This run uses the ASAP7 PDK with modified .lib files. The gates' delay, capacitance and power values were changed, so the results differ from those of the original ASAP7. The other PDK files (.lef, .gds, wire RC) are unchanged.

--- src/rtl/oam_dma_arbiter.sv ---
// OAM DMA engine and CPU/DMA memory port arbiter between sm83_core and the system bus.
// Build option: OAM_DMA_CPU_BLOCK_EN blocks non-HRAM CPU accesses during a transfer.
module oam_dma_arbiter #(
    parameter logic [15:0] DMA_REG_ADDR = 16'hFF46,
    parameter logic [15:0] OAM_BASE     = 16'hFE00,
    parameter int          DMA_LEN      = 160,
    parameter int          BYTE_PERIOD  = 4,
    parameter int          START_DELAY  = 1
) (
    input  logic        clk,
    input  logic        rst_n,
    input  logic [15:0] cpu_r_addr,
    input  logic [15:0] cpu_w_addr,
    input  logic [7:0]  cpu_w_data,
    input  logic        cpu_w_wen,
    output logic [7:0]  cpu_r_data,
    output logic [15:0] mem_r_addr,
    output logic [15:0] mem_w_addr,
    output logic [7:0]  mem_w_data,
    output logic        mem_w_wen,
    input  logic [7:0]  mem_r_data,
    output logic        dma_active,
    output logic        dma_done
);

    // state | meaning
    // IDLE  | no transfer, full pass-through
    // SETUP | start delay after a DMA register write, CPU unblocked
    // XFER  | one byte copied every BYTE_PERIOD cycles on the period_cnt==0 slot
    typedef enum logic [1:0] {IDLE, SETUP, XFER} state_t;

    localparam int SETUP_CYC = START_DELAY * BYTE_PERIOD;
    localparam int SW        = (SETUP_CYC > 1) ? $clog2(SETUP_CYC) : 1;
    localparam int PW        = $clog2(BYTE_PERIOD);
    localparam logic [7:0]    LAST_IDX  = 8'(DMA_LEN - 1);
    localparam logic [PW-1:0] LAST_PER  = PW'(BYTE_PERIOD - 1);
    localparam logic [SW-1:0] SETUP_TOP = (SETUP_CYC > 0) ? SW'(SETUP_CYC - 1) : '0;

    state_t        state;
    logic [7:0]    dma_reg;
    logic [7:0]    idx;
    logic [PW-1:0] period_cnt;
    logic [SW-1:0] setup_cnt;

    logic       reg_wr;
    logic       reg_rd;
    logic       slot;
    logic [7:0] eff_hi;
    logic       r_blk;
    logic       w_blk;

    assign reg_wr = cpu_w_wen && (cpu_w_addr == DMA_REG_ADDR);
    assign reg_rd = (cpu_r_addr == DMA_REG_ADDR);
    assign slot   = (state == XFER) && (period_cnt == '0);
    // Echo RAM E000..FDFF mirrors C000..DDFF
    assign eff_hi = (dma_reg >= 8'hE0) ? (dma_reg - 8'h20) : dma_reg;

`ifdef OAM_DMA_CPU_BLOCK_EN
    function automatic logic cpu_allowed(input logic [15:0] addr);
        return ((addr >= 16'hFF80) && (addr <= 16'hFFFE)) || (addr == DMA_REG_ADDR);
    endfunction
    assign r_blk = (state == XFER) && !cpu_allowed(cpu_r_addr);
    assign w_blk = (state == XFER) && !cpu_allowed(cpu_w_addr);
`else
    assign r_blk = 1'b0;
    assign w_blk = 1'b0;
`endif

    always_ff @(posedge clk or negedge rst_n) begin
        if (!rst_n) begin
            state      <= IDLE;
            dma_reg    <= 8'h00;
            idx        <= 8'h00;
            period_cnt <= '0;
            setup_cnt  <= '0;
            dma_active <= 1'b0;
            dma_done   <= 1'b0;
        end else begin
            dma_done <= 1'b0;
            if (reg_wr) begin
                // A register write always (re)starts, even in a slot cycle
                dma_reg    <= cpu_w_data;
                idx        <= 8'h00;
                period_cnt <= '0;
                setup_cnt  <= SETUP_TOP;
                dma_active <= 1'b1;
                state      <= (SETUP_CYC == 0) ? XFER : SETUP;
            end else begin
                case (state)
                    IDLE: ;
                    SETUP: begin
                        if (setup_cnt == '0) begin
                            state      <= XFER;
                            period_cnt <= '0;
                        end else begin
                            setup_cnt <= setup_cnt - 1'b1;
                        end
                    end
                    XFER: begin
                        period_cnt <= (period_cnt == LAST_PER) ? '0 : period_cnt + 1'b1;
                        if (slot) begin
                            if (idx == LAST_IDX) begin
                                state      <= IDLE;
                                idx        <= 8'h00;
                                period_cnt <= '0;
                                dma_active <= 1'b0;
                                dma_done   <= 1'b1;
                            end else begin
                                idx <= idx + 8'h01;
                            end
                        end
                    end
                    default: state <= IDLE;
                endcase
            end
        end
    end

    always_comb begin
        mem_r_addr = cpu_r_addr;
        mem_w_addr = cpu_w_addr;
        mem_w_data = cpu_w_data;
        mem_w_wen  = cpu_w_wen && !reg_wr && !w_blk;
        if (reg_rd) begin
            cpu_r_data = dma_reg;
        end else if (r_blk) begin
            cpu_r_data = 8'hFF;
        end else begin
            cpu_r_data = mem_r_data;
        end
        if (slot) begin
            mem_r_addr = {eff_hi, idx};
            mem_w_addr = OAM_BASE + {8'h00, idx};
            mem_w_data = mem_r_data;
            mem_w_wen  = 1'b1;
            if (!reg_rd) begin
                cpu_r_data = 8'hFF;
            end
        end
    end

endmodule
--- config.mk ---
export PLATFORM = asap7
export DESIGN_NAME = oam_dma_arbiter
export DESIGN_NICKNAME = d
export VERILOG_FILES = /design/src/rtl/oam_dma_arbiter.sv
export SDC_FILE = /design/constraint.sdc
export NUM_CORES = 1
export LEC_CHECK = 0
export BUFFER_PORTS_ARGS = -buffer_cell BUFx3_ASAP7_75t_R
export CAP_MARGIN = 25
export CORE_MARGIN = 1.5
export CORE_UTILIZATION = 50
export CORNER = TC
export CTS_CLUSTER_SIZE = 10
export DETAILED_ROUTE_END_ITERATION = 10
export PLACE_DENSITY_LB_ADDON = 0.08
export SETUP_SLACK_MARGIN = 30.0
export SKIP_LAST_GASP = 1
export SLEW_MARGIN = 20
export SYNTH_ARGS = -nofsm -noshare
export SYNTH_HDL_FRONTEND = slang
export SYNTH_SLANG_ARGS = --single-unit
export TC_NLDM_LIB_FILES = /design/modified/asap7sc7p5t_AO_RVT_TT_nldm_211120.lib /design/modified/asap7sc7p5t_INVBUF_RVT_TT_nldm_220122.lib /design/modified/asap7sc7p5t_OA_RVT_TT_nldm_211120.lib /design/modified/asap7sc7p5t_SIMPLE_RVT_TT_nldm_211120.lib /design/modified/asap7sc7p5t_SEQ_RVT_TT_nldm_220123.lib
--- constraint.sdc ---
# times in ps, capacitances in fF
create_clock -name clk -period 720 [get_ports clk]
set_input_delay 108 -clock clk [delete_from_list [all_inputs] [get_ports clk]]
set_output_delay 108 -clock clk [all_outputs]
set_load 2 [all_outputs]
--- asap7_excerpts/config.mk ---
# From asap7/config.mk (excerpt)
# A value set with ?= is a default, which the design's own settings replace.
export DONT_USE_CELLS          = *x1p*_ASAP7* *xp*_ASAP7*
export DONT_USE_CELLS          += SDF* ICG*
export IO_PLACER_H             ?= M4
export IO_PLACER_V             ?= M5
export PLACE_DENSITY ?= 0.60
export MIN_ROUTING_LAYER       ?= M2
export MIN_CLK_ROUTING_LAYER   ?= M4
export MAX_ROUTING_LAYER       ?= M7
--- asap7_excerpts/tech.lef ---
# From asap7/lef/asap7_tech_1x_201209.lef (excerpt)
LAYER M2
  TYPE ROUTING ;
  DIRECTION HORIZONTAL ;
  WIDTH 0.018 ;
  PITCH 0.045 0.036 ;
END M2
LAYER M3
  TYPE ROUTING ;
  DIRECTION VERTICAL ;
  PITCH 0.036 ;
  WIDTH 0.018 ;
END M3
LAYER M4
  TYPE ROUTING ;
  DIRECTION HORIZONTAL ;
  PITCH 0.048 ;
  WIDTH 0.024 ;
END M4
LAYER M5
  TYPE ROUTING ;
  DIRECTION VERTICAL ;
  PITCH 0.048 ;
  WIDTH 0.024 ;
END M5
LAYER M6
  TYPE ROUTING ;
  DIRECTION HORIZONTAL ;
  PITCH 0.064 ;
  WIDTH 0.032 ;
END M6
LAYER M7
  TYPE ROUTING ;
  DIRECTION VERTICAL ;
  PITCH 0.064 ;
  WIDTH 0.032 ;
  TYPE ROUTING ;
  DIRECTION VERTICAL ;
END M7
# From asap7/lef/asap7sc7p5t_28_R_1x_220121a.lef (excerpt)
SITE asap7sc7p5t
  CLASS CORE ;
  SIZE 0.054 BY 0.270 ;
END asap7sc7p5t
--- asap7_excerpts/setRC.tcl ---
# From asap7/setRC.tcl (excerpt)
# Resistance in kohm and capacitance in fF, per um of wire. Final timing uses extracted values instead.
set_layer_rc -layer M2 -resistance 4.62311E-02 -capacitance 1.84542E-01
set_layer_rc -layer M3 -resistance 3.63251E-02 -capacitance 1.53955E-01
set_layer_rc -layer M4 -resistance 2.03083E-02 -capacitance 1.89434E-01
set_layer_rc -layer M5 -resistance 1.93005E-02 -capacitance 1.71593E-01
set_layer_rc -layer M6 -resistance 1.18619E-02 -capacitance 1.76146E-01
set_layer_rc -layer M7 -resistance 1.25311E-02 -capacitance 1.47030E-01
set_wire_rc -signal -resistance 3.23151E-02 -capacitance 1.73323E-01
set_wire_rc -clock -resistance 5.13971E-02 -capacitance 1.44549E-01
--- asap7_excerpts/modified/cells.lib ---
/* modified .lib: these are not the original PDK's values */
/* An excerpt, not the whole library; the values are the modified ones that the flow read. It holds,
   for a selection of cell families, the type with the most instances after synthesis (run 1). It
   also covers part of the worst setup path after synthesis (run 1). Delay tables are given for some
   arcs of that path, cut to the rows and columns near its slews and loads. Further tables are
   examples, with their first few index points only. All files have the units and conditions of the
   first. Everything else is left out. */
/* /design/modified/asap7sc7p5t_AO_RVT_TT_nldm_211120.lib (modified) */
library (asap7sc7p5t_AO_RVT_TT_nldm_211120) {
  delay_model : table_lookup;
  capacitive_load_unit (1,ff);
  leakage_power_unit : "1pW";
  time_unit : "1ps";
  voltage_unit : "1V";
  nom_voltage : 0.7;
  lu_table_template (delay_template_7x7_x1) {
    variable_1 : input_net_transition;
    variable_2 : total_output_net_capacitance;
  }
  power_lut_template (power_template_7x7_x1) {
    variable_1 : input_transition_time;
    variable_2 : total_output_net_capacitance;
  }
  cell (AO21x1_ASAP7_75t_R) {
    area : 0.08748;
    leakage_power () {
      value : 84.9331;
    }
    pin (Y) {
      direction : output;
      function : "(A1 * A2) + (B)";
      max_capacitance : 46.08;
      timing () {
        related_pin : "A1";
        timing_sense : positive_unate;
        timing_type : combinational;
        cell_rise (delay_template_7x7_x1) {
          index_1 ("5, 10, 20");
          index_2 ("0.72, 1.44");
          values ( \
            "16.4919, 19.7289", \
            "17.5878, 20.8231", \
            "19.6007, 22.8395" \
          );
        }
      }
      internal_power () {
        related_pin : "B";
        when : "(!A1 * !A2)";
        rise_power (power_template_7x7_x1) {
          index_1 ("5, 10, 20");
          index_2 ("0.72, 1.44");
          values ( \
            "0.119265, 0.124049", \
            "0.114356, 0.11887", \
            "0.109546, 0.11335" \
          );
        }
      }
    }
    pin (A1) {
      direction : input;
      capacitance : 0.517103;
    }
    pin (A2) {
      direction : input;
      capacitance : 0.530119;
    }
    pin (B) {
      direction : input;
      capacitance : 0.530785;
    }
  }
}
/* /design/modified/asap7sc7p5t_INVBUF_RVT_TT_nldm_220122.lib (modified) */
library (asap7sc7p5t_INVBUF_RVT_TT_nldm_211120) {
  lu_table_template (delay_template_7x7_x1) {
    variable_1 : input_net_transition;
    variable_2 : total_output_net_capacitance;
  }
  cell (BUFx2_ASAP7_75t_R) {
    area : 0.0729;
    leakage_power () {
      value : 158.254;
    }
    pin (Y) {
      direction : output;
      function : "A";
      max_capacitance : 92.16;
      timing () {
        related_pin : "A";
        timing_sense : positive_unate;
        timing_type : combinational;
        cell_rise (delay_template_7x7_x1) {
          index_1 ("5, 10");
          index_2 ("1.44, 2.88");
          values ( \
            "16.6249, 19.8799", \
            "18.3701, 21.5566" \
          );
        }
      }
    }
    pin (A) {
      direction : input;
      capacitance : 0.534279;
    }
  }
  cell (INVx1_ASAP7_75t_R) {
    area : 0.04374;
    leakage_power () {
      value : 68.5528;
    }
    pin (Y) {
      direction : output;
      function : "!A";
      max_capacitance : 46.08;
      timing () {
        related_pin : "A";
        timing_sense : negative_unate;
        timing_type : combinational;
        cell_rise (delay_template_7x7_x1) {
          index_1 ("5, 10, 20");
          index_2 ("0.72, 1.44, 2.88");
          values ( \
            "7.39065, 10.5301, 16.6658", \
            "9.30832, 12.429, 18.5248", \
            "12.4047, 16.3374, 22.6461" \
          );
        }
      }
    }
    pin (A) {
      direction : input;
      capacitance : 0.737714;
    }
  }
}
/* /design/modified/asap7sc7p5t_OA_RVT_TT_nldm_211120.lib (modified) */
library (asap7sc7p5t_OA_RVT_TT_nldm_211120) {
  lu_table_template (delay_template_7x7_x1) {
    variable_1 : input_net_transition;
    variable_2 : total_output_net_capacitance;
  }
  cell (OAI21x1_ASAP7_75t_R) {
    area : 0.11664;
    leakage_power () {
      value : 86.8527;
    }
    pin (Y) {
      direction : output;
      function : "(!A1 * !A2) + (!B)";
      max_capacitance : 46.08;
      timing () {
        related_pin : "A2";
        timing_sense : negative_unate;
        timing_type : combinational;
        cell_rise (delay_template_7x7_x1) {
          index_1 ("40, 80");
          index_2 ("0.72, 1.44, 2.88");
          values ( \
            "26.1232, 31.4755, 41.0252", \
            "33.6709, 40.2049, 52.2191" \
          );
        }
      }
    }
    pin (A1) {
      direction : input;
      capacitance : 1.23476;
    }
    pin (A2) {
      direction : input;
      capacitance : 1.05727;
    }
    pin (B) {
      direction : input;
      capacitance : 1.38827;
    }
  }
}
/* /design/modified/asap7sc7p5t_SIMPLE_RVT_TT_nldm_211120.lib (modified) */
library (asap7sc7p5t_SIMPLE_RVT_TT_nldm_211120) {
  lu_table_template (delay_template_7x7_x1) {
    variable_1 : input_net_transition;
    variable_2 : total_output_net_capacitance;
  }
  power_lut_template (power_template_7x7_x1) {
    variable_1 : input_transition_time;
    variable_2 : total_output_net_capacitance;
  }
  cell (AND2x2_ASAP7_75t_R) {
    area : 0.08748;
    leakage_power () {
      value : 110.842;
    }
    pin (Y) {
      direction : output;
      function : "(A * B)";
      max_capacitance : 92.16;
      internal_power () {
        related_pin : "B";
        rise_power (power_template_7x7_x1) {
          index_1 ("5, 10");
          index_2 ("1.44, 2.88, 5.76");
          values ( \
            "0.176848, 0.184854, 0.193052", \
            "0.173432, 0.181351, 0.189737" \
          );
        }
      }
    }
    pin (A) {
      direction : input;
      capacitance : 0.44466;
    }
    pin (B) {
      direction : input;
      capacitance : 0.484216;
    }
  }
  cell (AND4x1_ASAP7_75t_R) {
    area : 0.10206;
    pin (Y) {
      direction : output;
      function : "(A * B * C * D)";
      max_capacitance : 46.08;
      timing () {
        related_pin : "D";
        timing_sense : positive_unate;
        timing_type : combinational;
        cell_rise (delay_template_7x7_x1) {
          index_1 ("5, 10");
          index_2 ("0.72, 1.44, 2.88");
          values ( \
            "45.2706, 51.636, 62.3252", \
            "46.6603, 53.0251, 63.706" \
          );
        }
      }
    }
    pin (A) {
      direction : input;
      capacitance : 0.54705;
    }
    pin (B) {
      direction : input;
      capacitance : 0.508319;
    }
    pin (C) {
      direction : input;
      capacitance : 0.50536;
    }
    pin (D) {
      direction : input;
      capacitance : 0.522357;
    }
  }
  cell (AND5x2_ASAP7_75t_R) {
    area : 0.2916;
    pin (Y) {
      direction : output;
      function : "(A * B * C * D * E)";
      max_capacitance : 368.64;
      timing () {
        related_pin : "E";
        timing_sense : positive_unate;
        timing_type : combinational;
        cell_rise (delay_template_7x7_x1) {
          index_1 ("10, 20, 40");
          index_2 ("5.76, 11.52, 23.04");
          values ( \
            "77.7502, 97.831, 134.179", \
            "80.6445, 100.727, 137.085", \
            "85.271, 105.341, 141.693" \
          );
        }
      }
    }
    pin (A) {
      direction : input;
      capacitance : 0.917622;
    }
    pin (B) {
      direction : input;
      capacitance : 0.873053;
    }
    pin (C) {
      direction : input;
      capacitance : 0.899593;
    }
    pin (D) {
      direction : input;
      capacitance : 0.871809;
    }
    pin (E) {
      direction : input;
      capacitance : 0.860139;
    }
  }
  cell (NAND2x1_ASAP7_75t_R) {
    area : 0.08748;
    leakage_power () {
      value : 58.3907;
    }
    pin (Y) {
      direction : output;
      function : "(!A) + (!B)";
      max_capacitance : 46.08;
    }
    pin (A) {
      direction : input;
      capacitance : 1.0595;
    }
    pin (B) {
      direction : input;
      capacitance : 1.05965;
    }
  }
  cell (NAND3x1_ASAP7_75t_R) {
    area : 0.16038;
    pin (Y) {
      direction : output;
      function : "(!A) + (!B) + (!C)";
      max_capacitance : 46.08;
      timing () {
        related_pin : "A";
        timing_sense : negative_unate;
        timing_type : combinational;
        cell_fall (delay_template_7x7_x1) {
          index_1 ("20, 40, 80");
          index_2 ("5.76, 11.52, 23.04");
          values ( \
            "24.2829, 39.3978, 69.4721", \
            "30.3022, 45.3412, 75.526", \
            "39.11, 57.3197, 87.5289" \
          );
        }
      }
    }
    pin (A) {
      direction : input;
      capacitance : 1.38413;
    }
    pin (B) {
      direction : input;
      capacitance : 1.34855;
    }
    pin (C) {
      direction : input;
      capacitance : 1.29256;
    }
  }
  cell (NOR2x1_ASAP7_75t_R) {
    area : 0.08748;
    leakage_power () {
      value : 89.4485;
    }
    pin (Y) {
      direction : output;
      function : "(!A * !B)";
      max_capacitance : 46.08;
      timing () {
        related_pin : "A";
        timing_sense : negative_unate;
        timing_type : combinational;
        cell_rise (delay_template_7x7_x1) {
          index_1 ("5, 10");
          index_2 ("0.72, 1.44");
          values ( \
            "8.73638, 11.3774", \
            "10.1517, 12.8136" \
          );
        }
      }
    }
    pin (A) {
      direction : input;
      capacitance : 1.29175;
    }
    pin (B) {
      direction : input;
      capacitance : 1.31216;
    }
  }
  cell (OR2x2_ASAP7_75t_R) {
    area : 0.08748;
    leakage_power () {
      value : 121.651;
    }
    pin (Y) {
      direction : output;
      function : "(A) + (B)";
      max_capacitance : 92.16;
      timing () {
        related_pin : "A";
        timing_sense : positive_unate;
        timing_type : combinational;
        cell_rise (delay_template_7x7_x1) {
          index_1 ("5, 10, 20");
          index_2 ("1.44, 2.88");
          values ( \
            "20.3722, 24.0869", \
            "22.3147, 26.047", \
            "26.0224, 29.7065" \
          );
        }
      }
    }
    pin (A) {
      direction : input;
      capacitance : 0.547254;
    }
    pin (B) {
      direction : input;
      capacitance : 0.562425;
    }
  }
  cell (TIEHIx1_ASAP7_75t_R) {
    area : 0.04374;
    leakage_power () {
      value : 1.0522;
    }
    pin (H) {
      direction : output;
      function : "1";
    }
  }
  cell (XNOR2x2_ASAP7_75t_R) {
    area : 0.16038;
    leakage_power () {
      value : 172.672;
    }
    pin (Y) {
      direction : output;
      function : "(A * B) + (!A * !B)";
      max_capacitance : 92.16;
      timing () {
        related_pin : "A";
        timing_sense : positive_unate;
        timing_type : combinational;
        when : "B";
        cell_rise (delay_template_7x7_x1) {
          index_1 ("5, 10");
          index_2 ("1.44, 2.88, 5.76");
          values ( \
            "19.2159, 22.4589, 28.0281", \
            "20.2291, 23.4716, 29.0419" \
          );
        }
      }
    }
    pin (A) {
      direction : input;
      capacitance : 0.933749;
    }
    pin (B) {
      direction : input;
      capacitance : 0.902734;
    }
  }
}
/* /design/modified/asap7sc7p5t_SEQ_RVT_TT_nldm_220123.lib (modified) */
library (asap7sc7p5t_SEQ_RVT_TT_nldm_220123) {
  lu_table_template (delay_template_7x7) {
    variable_1 : input_net_transition;
    variable_2 : total_output_net_capacitance;
  }
  power_lut_template (passive_power_template_7x1) {
    variable_1 : input_transition_time;
  }
  cell (DFFASRHQNx1_ASAP7_75t_R) {
    area : 0.37908;
    leakage_power () {
      value : 363.579;
    }
    pin (QN) {
      direction : output;
      function : "IQN";
      max_capacitance : 46.08;
      timing () {
        related_pin : "CLK";
        timing_sense : non_unate;
        timing_type : rising_edge;
        cell_rise (delay_template_7x7) {
          index_1 ("5, 10");
          index_2 ("0.72, 1.44, 2.88");
          values ( \
            "51.286, 56.4726, 65.0016", \
            "53.0107, 58.1956, 66.7304" \
          );
        }
      }
    }
    pin (CLK) {
      direction : input;
      capacitance : 0.388835;
      internal_power () {
        when : "(!D * !RESETN * !SETN * !QN)";
        rise_power (passive_power_template_7x1) {
          index_1 ("5, 10");
          values ( \
            "0.325757, 0.322212" \
          );
        }
      }
    }
    pin (D) {
      direction : input;
      capacitance : 0.47181;
    }
    pin (RESETN) {
      direction : input;
      capacitance : 0.621424;
    }
    pin (SETN) {
      direction : input;
      capacitance : 0.906738;
    }
    ff (IQN,IQNN) {
      clear : "!SETN";
      clocked_on : "CLK";
      next_state : "!D";
      preset : "!RESETN";
    }
  }
}
The following results are with the modified .lib, not the original.
## Word level (Yosys, flattened, before mapping)

Cells that the tools add are included.
Widths: inputs -> output; s select.

- Output and inout bits: 51
- Logic and storage cells: 75
- Bits in registers: 24

- Reduce and logical (&&, ||, !) cells: 17
- Multiplexer cells: 34
- Equal/unequal tests: 11
- $add $sub $neg: 5
- Magnitude comparators: 1

Operators by type and width:

| kind | count |
|---|---|
| $mux 8 | 9 |
| $eq 16x16->1 const B | 2 |
| $mux 16 | 2 |
| $mux 2 | 12 |
| $add 10x9->11 const A | 1 |
| $mux 1 | 9 |
| $add 8x1->8 const B | 1 |
| $eq 8x8->1 const B | 1 |
| $ge 8x8->1 const B | 1 |
| $reduce_bool 2->1 | 4 |
| $sub 8x6->8 const B | 1 |
| $logic_not 2->1 | 3 |
| $ne 3x3->1 const B | 2 |
| $pmux 2 s3 | 1 |
| $reduce_and 2->1 | 3 |
| $eq 2x2->1 const B | 2 |
| $ne 2x2->1 const B | 2 |
| $pmux 2 s2 | 1 |
| $reduce_and 4->1 | 1 |
| $logic_and 1x1->1 | 3 |
| $ne 3x2->1 const B | 1 |
| $reduce_and 3->1 | 1 |
| $reduce_bool 3->1 | 1 |
| $add 2x1->2 const B | 1 |
| 3 further kinds | 3 |

## Logic depth before layout (Yosys ltp)

Gate-level depths: netlist (run 1).

- Word-level depth: 6
- Depth in mapped cells: 6

## Least setup slack after synthesis (run 1)

No wires, ideal clock.

- Path type: input -> output
- From: input cpu_r_addr[15]
- To: output cpu_r_data[0]
- Cell stages on the path: 4
- Path buffers: 0
- Slack: 299.9 ps
- Data arrival time: 312.1 ps
- Cell sequence: AND4x1 -> AND5x2 -> NAND3x1 -> OAI21x1

- Longest elaborated chain between the ends: 4

Ends and longest elaborated chain:

| element | RTL line | text |
|---|---|---|
| from (decl) | 12 | `input logic [15:0] cpu_r_addr,` |
| $eq 16x16->1 * | 53 | `assign reg_rd = (cpu_r_addr == DMA_REG_ADDR);` |
| $mux 8 | 124 | `if (reg_rd) begin` |
| $mux 8 | 136 | `if (!reg_rd) begin` |
| $mux 8 * | 131 | `if (slot) begin` |
| to (decl) | 16 | `output logic [7:0] cpu_r_data,` |

Mark *: on every way between the ends. The rest lies on a longest branch, timed or not.

## Worst setup path in the final report (run 1)

- From: register state[1]
- To: output mem_w_addr[0]

- Longest elaborated chain between the ends: 3

Ends and longest elaborated chain:

| element | RTL line | text |
|---|---|---|
| from (decl) | 39 | `state_t state;` |
| from (signal assigned) | 87 | `state <= (SETUP_CYC == 0) ? XFER : SETUP;` |
| $eq 2x2->1 | 54 | `assign slot = (state == XFER) && (period_cnt == '0);` |
| $logic_and 1x1->1 | 54 |  |
| $mux 16 | 131 |  |
| to (decl) | 18 | `output logic [15:0] mem_w_addr,` |

No other way between the ends.

## Cells and area after synthesis (run 1), for the excerpt's cell types

Cells by type:

| cell type | count | total area (um^2) |
|---|---|---|
| AO21x1 | 40 | 3.499 |
| INVx1 | 36 | 1.575 |
| DFFASRHQNx1 | 24 | 9.098 |
| AND2x2 | 22 | 1.925 |
| AND4x1 | 16 | 1.633 |
| OAI21x1 | 13 | 1.516 |
| BUFx2 | 13 | 0.948 |
| NOR2x1 | 10 | 0.875 |
| OR2x2 | 8 | 0.700 |
| NAND2x1 | 6 | 0.525 |
| XNOR2x2 | 3 | 0.481 |
| AND5x2 | 1 | 0.292 |
| NAND3x1 | 1 | 0.160 |
| TIEHIx1 | 1 | 0.044 |
| types not in the excerpt (14) | 48 | 5.220 |
| total | 242 | 28.489 |

## Slew, load and delay along the worst setup path after synthesis (run 1)

No wires, ideal clock.

- Path type: input -> output
- Input arrival: 108.0 ps

Arc by arc:

| cell type | pins | transitions | slew at the input (ps) | fanout | load (fF) | arc delay (ps) | arrival at the output (ps) |
|---|---|---|---|---|---|---|---|
| AND4x1 | D->Y | rise->rise | 0.0 | 1 | 0.86 | 45.1 | 153.1 |
| AND5x2 | E->Y | rise->rise | 24.4 | 9 | 5.09 | 79.3 | 232.4 |
| NAND3x1 | A->Y | rise->fall | 49.2 | 8 | 8.46 | 39.7 | 272.2 |
| OAI21x1 | A2->Y | fall->rise | 59.6 | 1 | 2.00 | 39.9 | 312.1 |

- Data arrival time: 312.1 ps
- Required time: 612.0 ps
- Slack: 299.9 ps

The following results are with the modified .lib, not the original.
==> results.py, run 1 <==
metrics = {
    "outcome": {
        "status": "complete, no violations",
    },
    "synth": {
        "netlist_area_um2": 28.5,
        "synth.most_common_cell": "AO21x1",
        "synth_ff_type": "DFFASRHQNx1",
        "synth_area_per_cell_um2": 0.118,
        "syn_inst": 242,
        "synth_top_area_cell": "DFFASRHQNx1",
        "synth.distinct_cells": 28,
        "synth_seq_cells": 24,
        "synth_top_area_share_pct": 31.9,
        "ys_seq_area_share_pct": 31.9,
        "async_flop_share_pct": 100,
        "synthTopCellsByArea": "DFFASRHQNx1, AO21x1, AND2x2, AND4x1, INVx1",
        "synth.cells.most_frequent": "AO21x1, INVx1, DFFASRHQNx1",
        "yosysWarnings": 1,
    },
    "floorplan": {
        "start_util_pct": 52.1,
        "rows": 27,
        "io_pins": 102,
        "dieWidth_um": 10.5,
        "die_y_um": 10.5,
        "die-area_um2": 111,
        "fp.coreArea_um2": 54.7,
    },
    "clocking": {
        "clkSinkCount": 24,
        "cts_buffers": 3,
        "path_clk_slew_ps": 38,
        "cts_setup_buffers": 0,
        "clk_path_buf_depth": 2,
        "ctsResizeCount": 0,
        "root_buffer": "BUFx2",
        "clock_latency_ps": 47,
        "cts_tree": "built",
        "h-tree-depth": 1,
        "cts_hold_buf": 0,
    },
    "timing": {
        "worst_pin_slew_ps": 236,
        "fmax_mhz": 1710,
        "setup_viol": 0,
        "rsz0062_at_grt": "false",
        "setup_tns_ps": 0,
        "relSlewSlack_pct": 26.4,
        "fin_crit_ps": 586,
        "holdWs_ps": 54.1,
        "hold_viol_final": 0,
        "report.final.slew_viol_count": 0,
        "fin_skew_ps": 3.79,
        "fin_crit_sh_pct": 81.3,
    },
    "run": {
        "maxCapViolations": 0,
    },
    "grt": {
        "grt_pass1_wl_mm": 1.28,
        "overflow": 0,
        "grt_max_degree": 47,
        "grt_pass1_vias": 2557,
        "grt_usage_pct": 8.79,
    },
    "worst_setup_path": {
        "timing.critical_path.mode_cell": "BUFx3",
        "worst-r2r-cell-count": 5,
        "crit_chain": "INVx1 -> AND4x1 -> BUFx3 -> AND2x2 -> AO21x1 -> BUFx3",
        "r2r-start": "state[1]",
        "endpoint_kind": "output port",
        "path_class": "reg2out",
        "crit_required_ps": 612,
        "worstPathArrival_ps": 478,
        "rr_endpoint": "idx[7]",
        "cp-endpoint": "mem_w_addr[0]",
        "critPathLaunchType": "register",
        "cp_max_fo": 23,
        "rrSetupSlack_ps": 291,
        "cpPeakStageDelay_ps": 154,
        "startpoint": "state[1]",
        "critPathSlowestCell": "AND4x1",
    },
    "detailed_routing": {
        "wl_um": 818,
        "drtIter0Drc": 70,
        "detail_route.first_pass.iterations": 3,
        "vias_per_cell": 6.67,
        "vias": 2742,
        "drcViolationCount": 0,
        "post_drt_wl_per_cell_um": 1.99,
        "ant_nets": 0,
    },
    "hold_path": {
        "min-delay-path-class": "in2async",
    },
    "placed_design": {
        "io_buffers": 101,
        "place.gp.congestion": 0.562,
        "place_area_um2": 39.0,
        "hpwl_um": 664,
    },
    "pwr": {
        "p_leak_nw": 31.1,
        "powerDensity_nw_per_um2": 6220,
        "irDropWorstVdd_uv": 1760,
        "finalPower_uw": 244,
    },
    "layout": {
        "nFillCells": 329,
        "antenna_cells": 0,
        "post-route-util_pct": 71.7,
        "fin_nets": 409,
        "final_cell_area_um2": 39.2,
        "drive_gt1_share_pct": 44.0,
        "area_growth_pct": 37.7,
    },
}
layout by cell type, fill, tap and decap left out, types with 5 or more instances in the layout:
cell type,count
BUFx3,103
AO21x1,40
INVx1,36
DFFASRHQNx1,24
TIEHIx1,24
AND2x2,22
AND4x1,16
OAI21x1,13
NOR2x1,10
AND3x1,10
AO32x1,9
OA21x2,8
OR2x2,8
NAND2x1,6
OR3x1,5
cell families after synthesis:
logic type      Yosys count  share of synthesized area, %
simple gates             87                          29.9
compound gates           76                          26.8
buf+inv                  51                          9.47
flops                    24                          31.9
xor+xnor                  3                          1.69
other cells               1                         0.154
stage by stage:
step           setup slack (ps)  cells
4_1_cts                     135    411
3_5_place_dp                196    407
3_3_place_gp                201    407
5_1_grt                     115    411
2_1_floorplan               300    265
6_report                    134    411
area by class of cell:
cell class | instances | area (um2) | area share, %
well taps | 54 | 1.57 | 4.01
repair buffers | 103 | 9.01 | 23.0
clock buffers | 3 | 0.219 | 0.557
inverters | 36 | 1.57 | 4.01
clock inverters | 1 | 0.0583 | 0.149
tie cells | 24 | 1.05 | 2.68
flip-flops and latches | 24 | 9.10 | 23.2
multi-input cells | 166 | 16.7 | 42.4
critical path, delay by kind of cell, from the launching register on:
family                 cells  cell delay (ps)
buffers and inverters      3              112
AO/OA/AOI/OAI              1               18
flip-flops                 1              104
AND/OR/NAND/NOR            2              194
how the worst min path moves through the flow:
stage                                to  slack, ps  cells after the start
final                     period_cnt[1]         54                      1
after global placement     setup_cnt[1]         70                      1
after global routing      period_cnt[1]         53                      1
after floorplan            setup_cnt[1]         66                      1
after detailed placement   setup_cnt[1]         71                      1
after CTS                 period_cnt[1]         56                      1
routing by layer:
metal | share of wire, % | up-vias | global-route usage (%) | wire length, um
M2 | 33 | 1404 | 18.5 | 268
M4 | 15 | 63 | 3.92 | 120
M6 | 0 | 0 | 0 | 0
M5 | 8.1 | 0 | 3.75 | 66
M3 | 44 | 231 | 16.9 | 363
M7 | 0 | - | 0 | 0
M1 | - | 1044 | - | -
report_power, final:
part	internal, mW	switching (mW)
clock network	0.00477	0.0113
logic	0.0929	0.0754
registers	0.0476	0.0119
total	0.145	0.0986
Power figures use the tool's default switching activity.
==> inputs of run 2 (changes only) <==
--- a/config.mk
+++ b/config.mk
@@ -8,7 +8,7 @@
 export BUFFER_PORTS_ARGS = -buffer_cell BUFx3_ASAP7_75t_R
 export CAP_MARGIN = 25
 export CORE_MARGIN = 1.5
-export CORE_UTILIZATION = 50
+export CORE_UTILIZATION = 44
 export CORNER = TC
 export CTS_CLUSTER_SIZE = 10
 export DETAILED_ROUTE_END_ITERATION = 10
==> constraint.sdc (replaced) <==
# times in ps, capacitances in fF
create_clock -name clk -period 470 [get_ports clk]
set_input_delay 70.5 -clock clk [delete_from_list [all_inputs] [get_ports clk]]
set_output_delay 70.5 -clock clk [all_outputs]
set_load 2 [all_outputs]
The following results are with the modified .lib, not the original.
==> run 2 against run 1 <==
Compared with the run above:
- first-iteration DRC count up 49%
- final area up 2.1%
- cell count up 2.9%
- count of clock-buffer cells in the layout unchanged
- largest power group unchanged
- highest routed layer unchanged
==> results.py, run 2 (synthesis results as in run 1) <==
metrics = {
    "outcome": {
        "status": "complete, no violations",
    },
    "layout": {
        "drive_gt1_share_pct": 45.5,
        "nFillCells": 409,
        "post-route-util_pct": 64.0,
        "fin_nets": 417,
        "mostFrequentLayoutCell": "BUFx3",
        "stdcell_count": 423,
        "antenna_cells": 0,
        "area_growth_pct": 40.6,
        "mostFrequentLayoutCells": "BUFx3, AO21x1, INVx1, DFFASRHQNx1, TIEHIx1",
    },
    "detailed_routing": {
        "detail_route.first_pass.iterations": 2,
        "wl_m4_um": 90,
        "drtIter0Drc": 104,
        "post_drt_wl_per_cell_um": 1.94,
        "wl_m2_um": 294,
        "vias_per_cell": 6.46,
        "vias": 2734,
        "drcViolationCount": 0,
        "wl_m3_um": 358,
        "ant_nets": 0,
        "wl_um": 820,
    },
    "grt": {
        "grt_usage_pct": 8.00,
        "grtUsagem3_pct": 15.0,
        "top_usage_layer": "M2",
        "grt_max_degree": 25,
        "grt_pass1_vias": 2576,
        "use_m2_pct": 17.2,
        "grtUsagem4_pct": 3.04,
        "overflow": 0,
        "grt_pass1_wl_mm": 1.27,
    },
    "floorplan": {
        "io_pins": 102,
        "fp.coreArea_um2": 62.6,
        "die_y_um": 11.0,
        "die-area_um2": 122,
        "dieWidth_um": 11.0,
        "start_util_pct": 45.5,
        "rows": 29,
    },
    "placed_design": {
        "dp.cells": 419,
        "place.gp.congestion": 0.562,
        "hpwl_um": 687,
        "io_buffers": 101,
    },
    "timing": {
        "fmax_mhz": 2420,
        "fin_crit_sh_pct": 88.0,
        "holdWs_ps": 17.0,
        "hold_viol_final": 0,
        "report.final.slew_viol_count": 0,
        "setup_viol": 0,
        "fin_crit_ps": 414,
        "worst_pin_slew_ps": 115,
        "setup_tns_ps": 0,
        "relSlewSlack_pct": 64.1,
        "rsz0062_at_grt": "false",
        "fin_skew_ps": 4.92,
    },
    "clocking": {
        "clk_path_buf_depth": 2,
        "cts_tree": "built",
        "cts_setup_buffers": 0,
        "h-tree-depth": 1,
        "root_buffer": "BUFx2",
        "cts_buffers": 3,
        "clkSinkCount": 24,
        "clock_latency_ps": 47,
        "path_clk_slew_ps": 38,
    },
    "pwr": {
        "irDropWorstVdd_uv": 2940,
        "p_leak_nw": 32.8,
        "powerDensity_nw_per_um2": 9360,
        "finalPower_uw": 375,
    },
    "run": {
        "maxCapViolations": 0,
    },
    "worst_setup_path": {
        "worstPathArrival_ps": 343,
        "path_class": "reg2out",
        "crit_required_ps": 400,
        "critPathLaunchType": "register",
        "endpoint_kind": "output port",
        "cp_max_fo": 20,
    },
    "hold_path": {
        "min-delay-path-class": "in2async",
    },
}
[run 2: cell types whose count changed in the layout (fill, tap and decap cells not counted)]
cell   delta
OR3x1     -1
BUFx3     +8
OR3x2     +1
[run 2: worst max-delay path: stages (launching register included)]
cell,delay (ps)
DFFASRHQNx1,81
BUFx3,35
OR3x2,69
BUFx3,46
NOR2x1,18
AO21x1,19
BUFx3,19
[run 2: timing repair]
action / CTS / global route
setup endpoints to repair: 4 / 0
gates resized for setup: 1 / 0
hold endpoints to repair: 0 / 0
hold buffers: 0 / 0
[run 2: final cells by class]
class | instances | area (um2) | share of cell area (%)
well taps | 58 | 1.69 | 4.22
inverters | 36 | 1.57 | 3.93
tie cells | 24 | 1.05 | 2.62
multi-input cells | 166 | 16.7 | 41.6
clock buffers | 3 | 0.219 | 0.546
flip-flops and latches | 24 | 9.10 | 22.7
repair buffers | 111 | 9.71 | 24.2
clock inverters | 1 | 0.0583 | 0.146
[run 2: final timing paths]
check                               from  cells past startpoint  slack, ps             to
max                             state[1]                      6         56  mem_w_addr[4]
min                                rst_n                      1         17     dma_reg[4]
max reg2reg                     state[1]                      5        146         idx[2]
min reg2reg                 setup_cnt[1]                      1         68   setup_cnt[1]
max in group asynchronous          rst_n                      1        428   setup_cnt[1]
min in group clk           cpu_w_data[6]                      3         54     dma_reg[6]
[run 2: routing by layer]
layer | share of wire [%] | vias to the layer above
M7 | 0 | -
M6 | 0 | 0
M5 | 9.4 | 0
M4 | 11 | 60
M3 | 44 | 221
M2 | 36 | 1394
M1 | - | 1059
[run 2: through the flow]
stage / instance area, um2 / setup slack [ps]
2_1_floorplan: 29.5 / 125
3_3_place_gp: 39.8 / 85.2
3_5_place_dp: 39.8 / 80.4
4_1_cts: 40.1 / 59.0
5_1_grt: 40.1 / 46.6
6_report: 40.1 / 56.3
[run 2: power by group]
group / internal [mW] / switching, mW / leakage (nW)
Sequential: 0.0730 / 0.0171 / 4.81
Combinational: 0.144 / 0.116 / 27.7
Clock: 0.00729 / 0.0171 / 0.306
==> inputs of run 3 (changes only) <==
--- a/config.mk
+++ b/config.mk
@@ -8,10 +8,11 @@
 export BUFFER_PORTS_ARGS = -buffer_cell BUFx3_ASAP7_75t_R
 export CAP_MARGIN = 25
 export CORE_MARGIN = 1.5
-export CORE_UTILIZATION = 44
+export CORE_UTILIZATION = 49
 export CORNER = TC
-export CTS_CLUSTER_SIZE = 10
+export CTS_CLUSTER_SIZE = 25
 export DETAILED_ROUTE_END_ITERATION = 10
+export GPL_ROUTABILITY_DRIVEN = 0
 export PLACE_DENSITY_LB_ADDON = 0.08
 export SETUP_SLACK_MARGIN = 30.0
 export SKIP_LAST_GASP = 1
==> constraint.sdc (replaced) <==
# times in ps, capacitances in fF
create_clock -name clk -period 440 [get_ports clk]
set_input_delay 66 -clock clk [delete_from_list [all_inputs] [get_ports clk]]
set_output_delay 66 -clock clk [all_outputs]
set_load 2 [all_outputs]
The following results are with the modified .lib, not the original.
==> run 3 against run 2 <==
Compared with the run above:
- die area is 7.5% lower
- sequential power up 6.4%
- setup slack lost 18 ps
- sequential share of layout area decreased by 0.18 points
- critical path type unchanged
- clock power increased by 9.4%
- combinational power up 11%
- critical path depth did not move
- critical endpoint is now mem_r_addr[13]
- first-iteration DRC count fell by 23%
- register-to-register slack worse by 19 ps
- cell count fell by 0.47%
==> results.py, run 3 (synthesis results as in run 1) <==
metrics = {
    "outcome": {
        "status": "complete, no violations",
    },
    "clocking": {
        "clkSinkCount": 24,
        "clock_latency_ps": 48,
        "cts_buffers": 3,
        "h-tree-depth": 1,
        "clk_path_buf_depth": 2,
        "cts_tree": "built",
        "root_buffer": "BUFx2",
        "cts_hold_buf": 0,
        "path_clk_slew_ps": 40,
    },
    "grt": {
        "grt_usage_pct": 8.87,
        "overflow": 0,
        "grt_pass1_wl_mm": 1.28,
        "grt_max_degree": 29,
        "grt_pass1_vias": 2558,
    },
    "pwr": {
        "powerDensity_nw_per_um2": 10200,
        "finalPower_uw": 412,
        "p_leak_nw": 33.9,
        "irDropWorstVdd_uv": 2430,
    },
    "worst_setup_path": {
        "crit_required_ps": 374,
        "path_class": "reg2out",
        "critPathLaunchType": "register",
        "cp_max_fo": 28,
        "worstPathArrival_ps": 336,
        "endpoint_kind": "output port",
    },
    "timing": {
        "hold_viol_final": 0,
        "fin_skew_ps": 4.90,
        "fin_crit_sh_pct": 91.4,
        "setup_viol": 0,
        "worst_pin_slew_ps": 144,
        "report.final.slew_viol_count": 0,
        "fin_crit_ps": 402,
        "fmax_mhz": 2490,
        "setup_tns_ps": 0,
        "rsz0062_at_grt": "false",
        "holdWs_ps": 11.5,
        "relSlewSlack_pct": 54.9,
    },
    "layout": {
        "nFillCells": 312,
        "antenna_cells": 0,
        "drive_gt1_share_pct": 46.3,
        "mostFrequentLayoutCell": "BUFx3",
        "area_growth_pct": 41.8,
        "mostFrequentLayoutCells": "BUFx3, AO21x1, INVx1, DFFASRHQNx1, TIEHIx1",
        "fin_nets": 419,
    },
    "floorplan": {
        "die-area_um2": 113,
        "start_util_pct": 51.7,
        "rows": 27,
        "die_y_um": 10.6,
        "dieWidth_um": 10.6,
        "fp.coreArea_um2": 55.1,
        "io_pins": 102,
    },
    "placed_design": {
        "io_buffers": 101,
        "hpwl_um": 682,
    },
    "detailed_routing": {
        "drcViolationCount": 0,
        "drtIter0Drc": 80,
        "detail_route.first_pass.iterations": 3,
        "wl_um": 842,
        "vias_per_cell": 6.76,
        "post_drt_wl_per_cell_um": 2.00,
        "ant_nets": 0,
        "vias": 2848,
    },
    "run": {
        "maxCapViolations": 0,
    },
    "hold_path": {
        "min-delay-path-class": "in2async",
    },
}
run 3: area by class of cell:
class / count / area, um2 / area share, %
multi-input cells: 166 / 16.7 / 41.4
repair buffers: 113 / 10.1 / 24.9
flip-flops and latches: 24 / 9.10 / 22.5
inverters: 36 / 1.59 / 3.94
well taps: 54 / 1.57 / 3.90
tie cells: 24 / 1.05 / 2.60
clock buffers: 3 / 0.219 / 0.542
clock inverters: 1 / 0.0583 / 0.144
run 3: worst paths after layout:
| kind | startpoint | endpoint | slack, ps | depth (start not counted) |
|---|---|---|---|---|
| max | state[1] | mem_r_addr[13] | 38 | 6 |
| min | rst_n | period_cnt[0] | 11 | 1 |
| max reg2reg | idx[2] | state[1] | 127 | 4 |
| min reg2reg | setup_cnt[1] | setup_cnt[1] | 69 | 1 |
| max in group asynchronous | rst_n | dma_reg[1] | 402 | 1 |
| min in group clk | cpu_w_data[5] | dma_reg[5] | 50 | 3 |
run 3: metrics by stage:
step | worst slack, ps | instance area [um2] | cells | utilization [%]
after floorplan | 104 | 29.5 | 265 | -
after global placement | 59.8 | 39.5 | 412 | 71.7
after detailed placement | 57.3 | 39.5 | 412 | 71.7
after CTS | 29.7 | 39.8 | 416 | 72.3
after global routing | 31.4 | 40.4 | 421 | 73.3
final | 37.8 | 40.4 | 421 | 73.3
run 3: repair_timing:
action / in CTS / in global routing
resized for setup: 3 / 4
pin swaps: 0 / 0
endpoints found under the setup margin: 27 / 27
setup buffers: 0 / 5
run 3: routing by layer:
metal  GRT usage (%)  routed length [um]
M7                 0                   0
M6                 0                   0
M5              4.14                  69
M4              3.43                 117
M3              16.8                 366
M2              19.1                 288
run 3: where the power goes:
group          switching, mW  internal (mW)  total [mW]
logic                  0.129          0.161       0.289
registers             0.0180         0.0779      0.0959
clock network         0.0189        0.00780      0.0267
total                  0.166          0.246       0.412
run 3: worst max-delay path: stages, from the launching register on:
cell         delay (ps)
DFFASRHQNx1          73
INVx2                19
AND4x2               69
BUFx6f               31
OA211x2              50
AO21x1               17
BUFx3                18
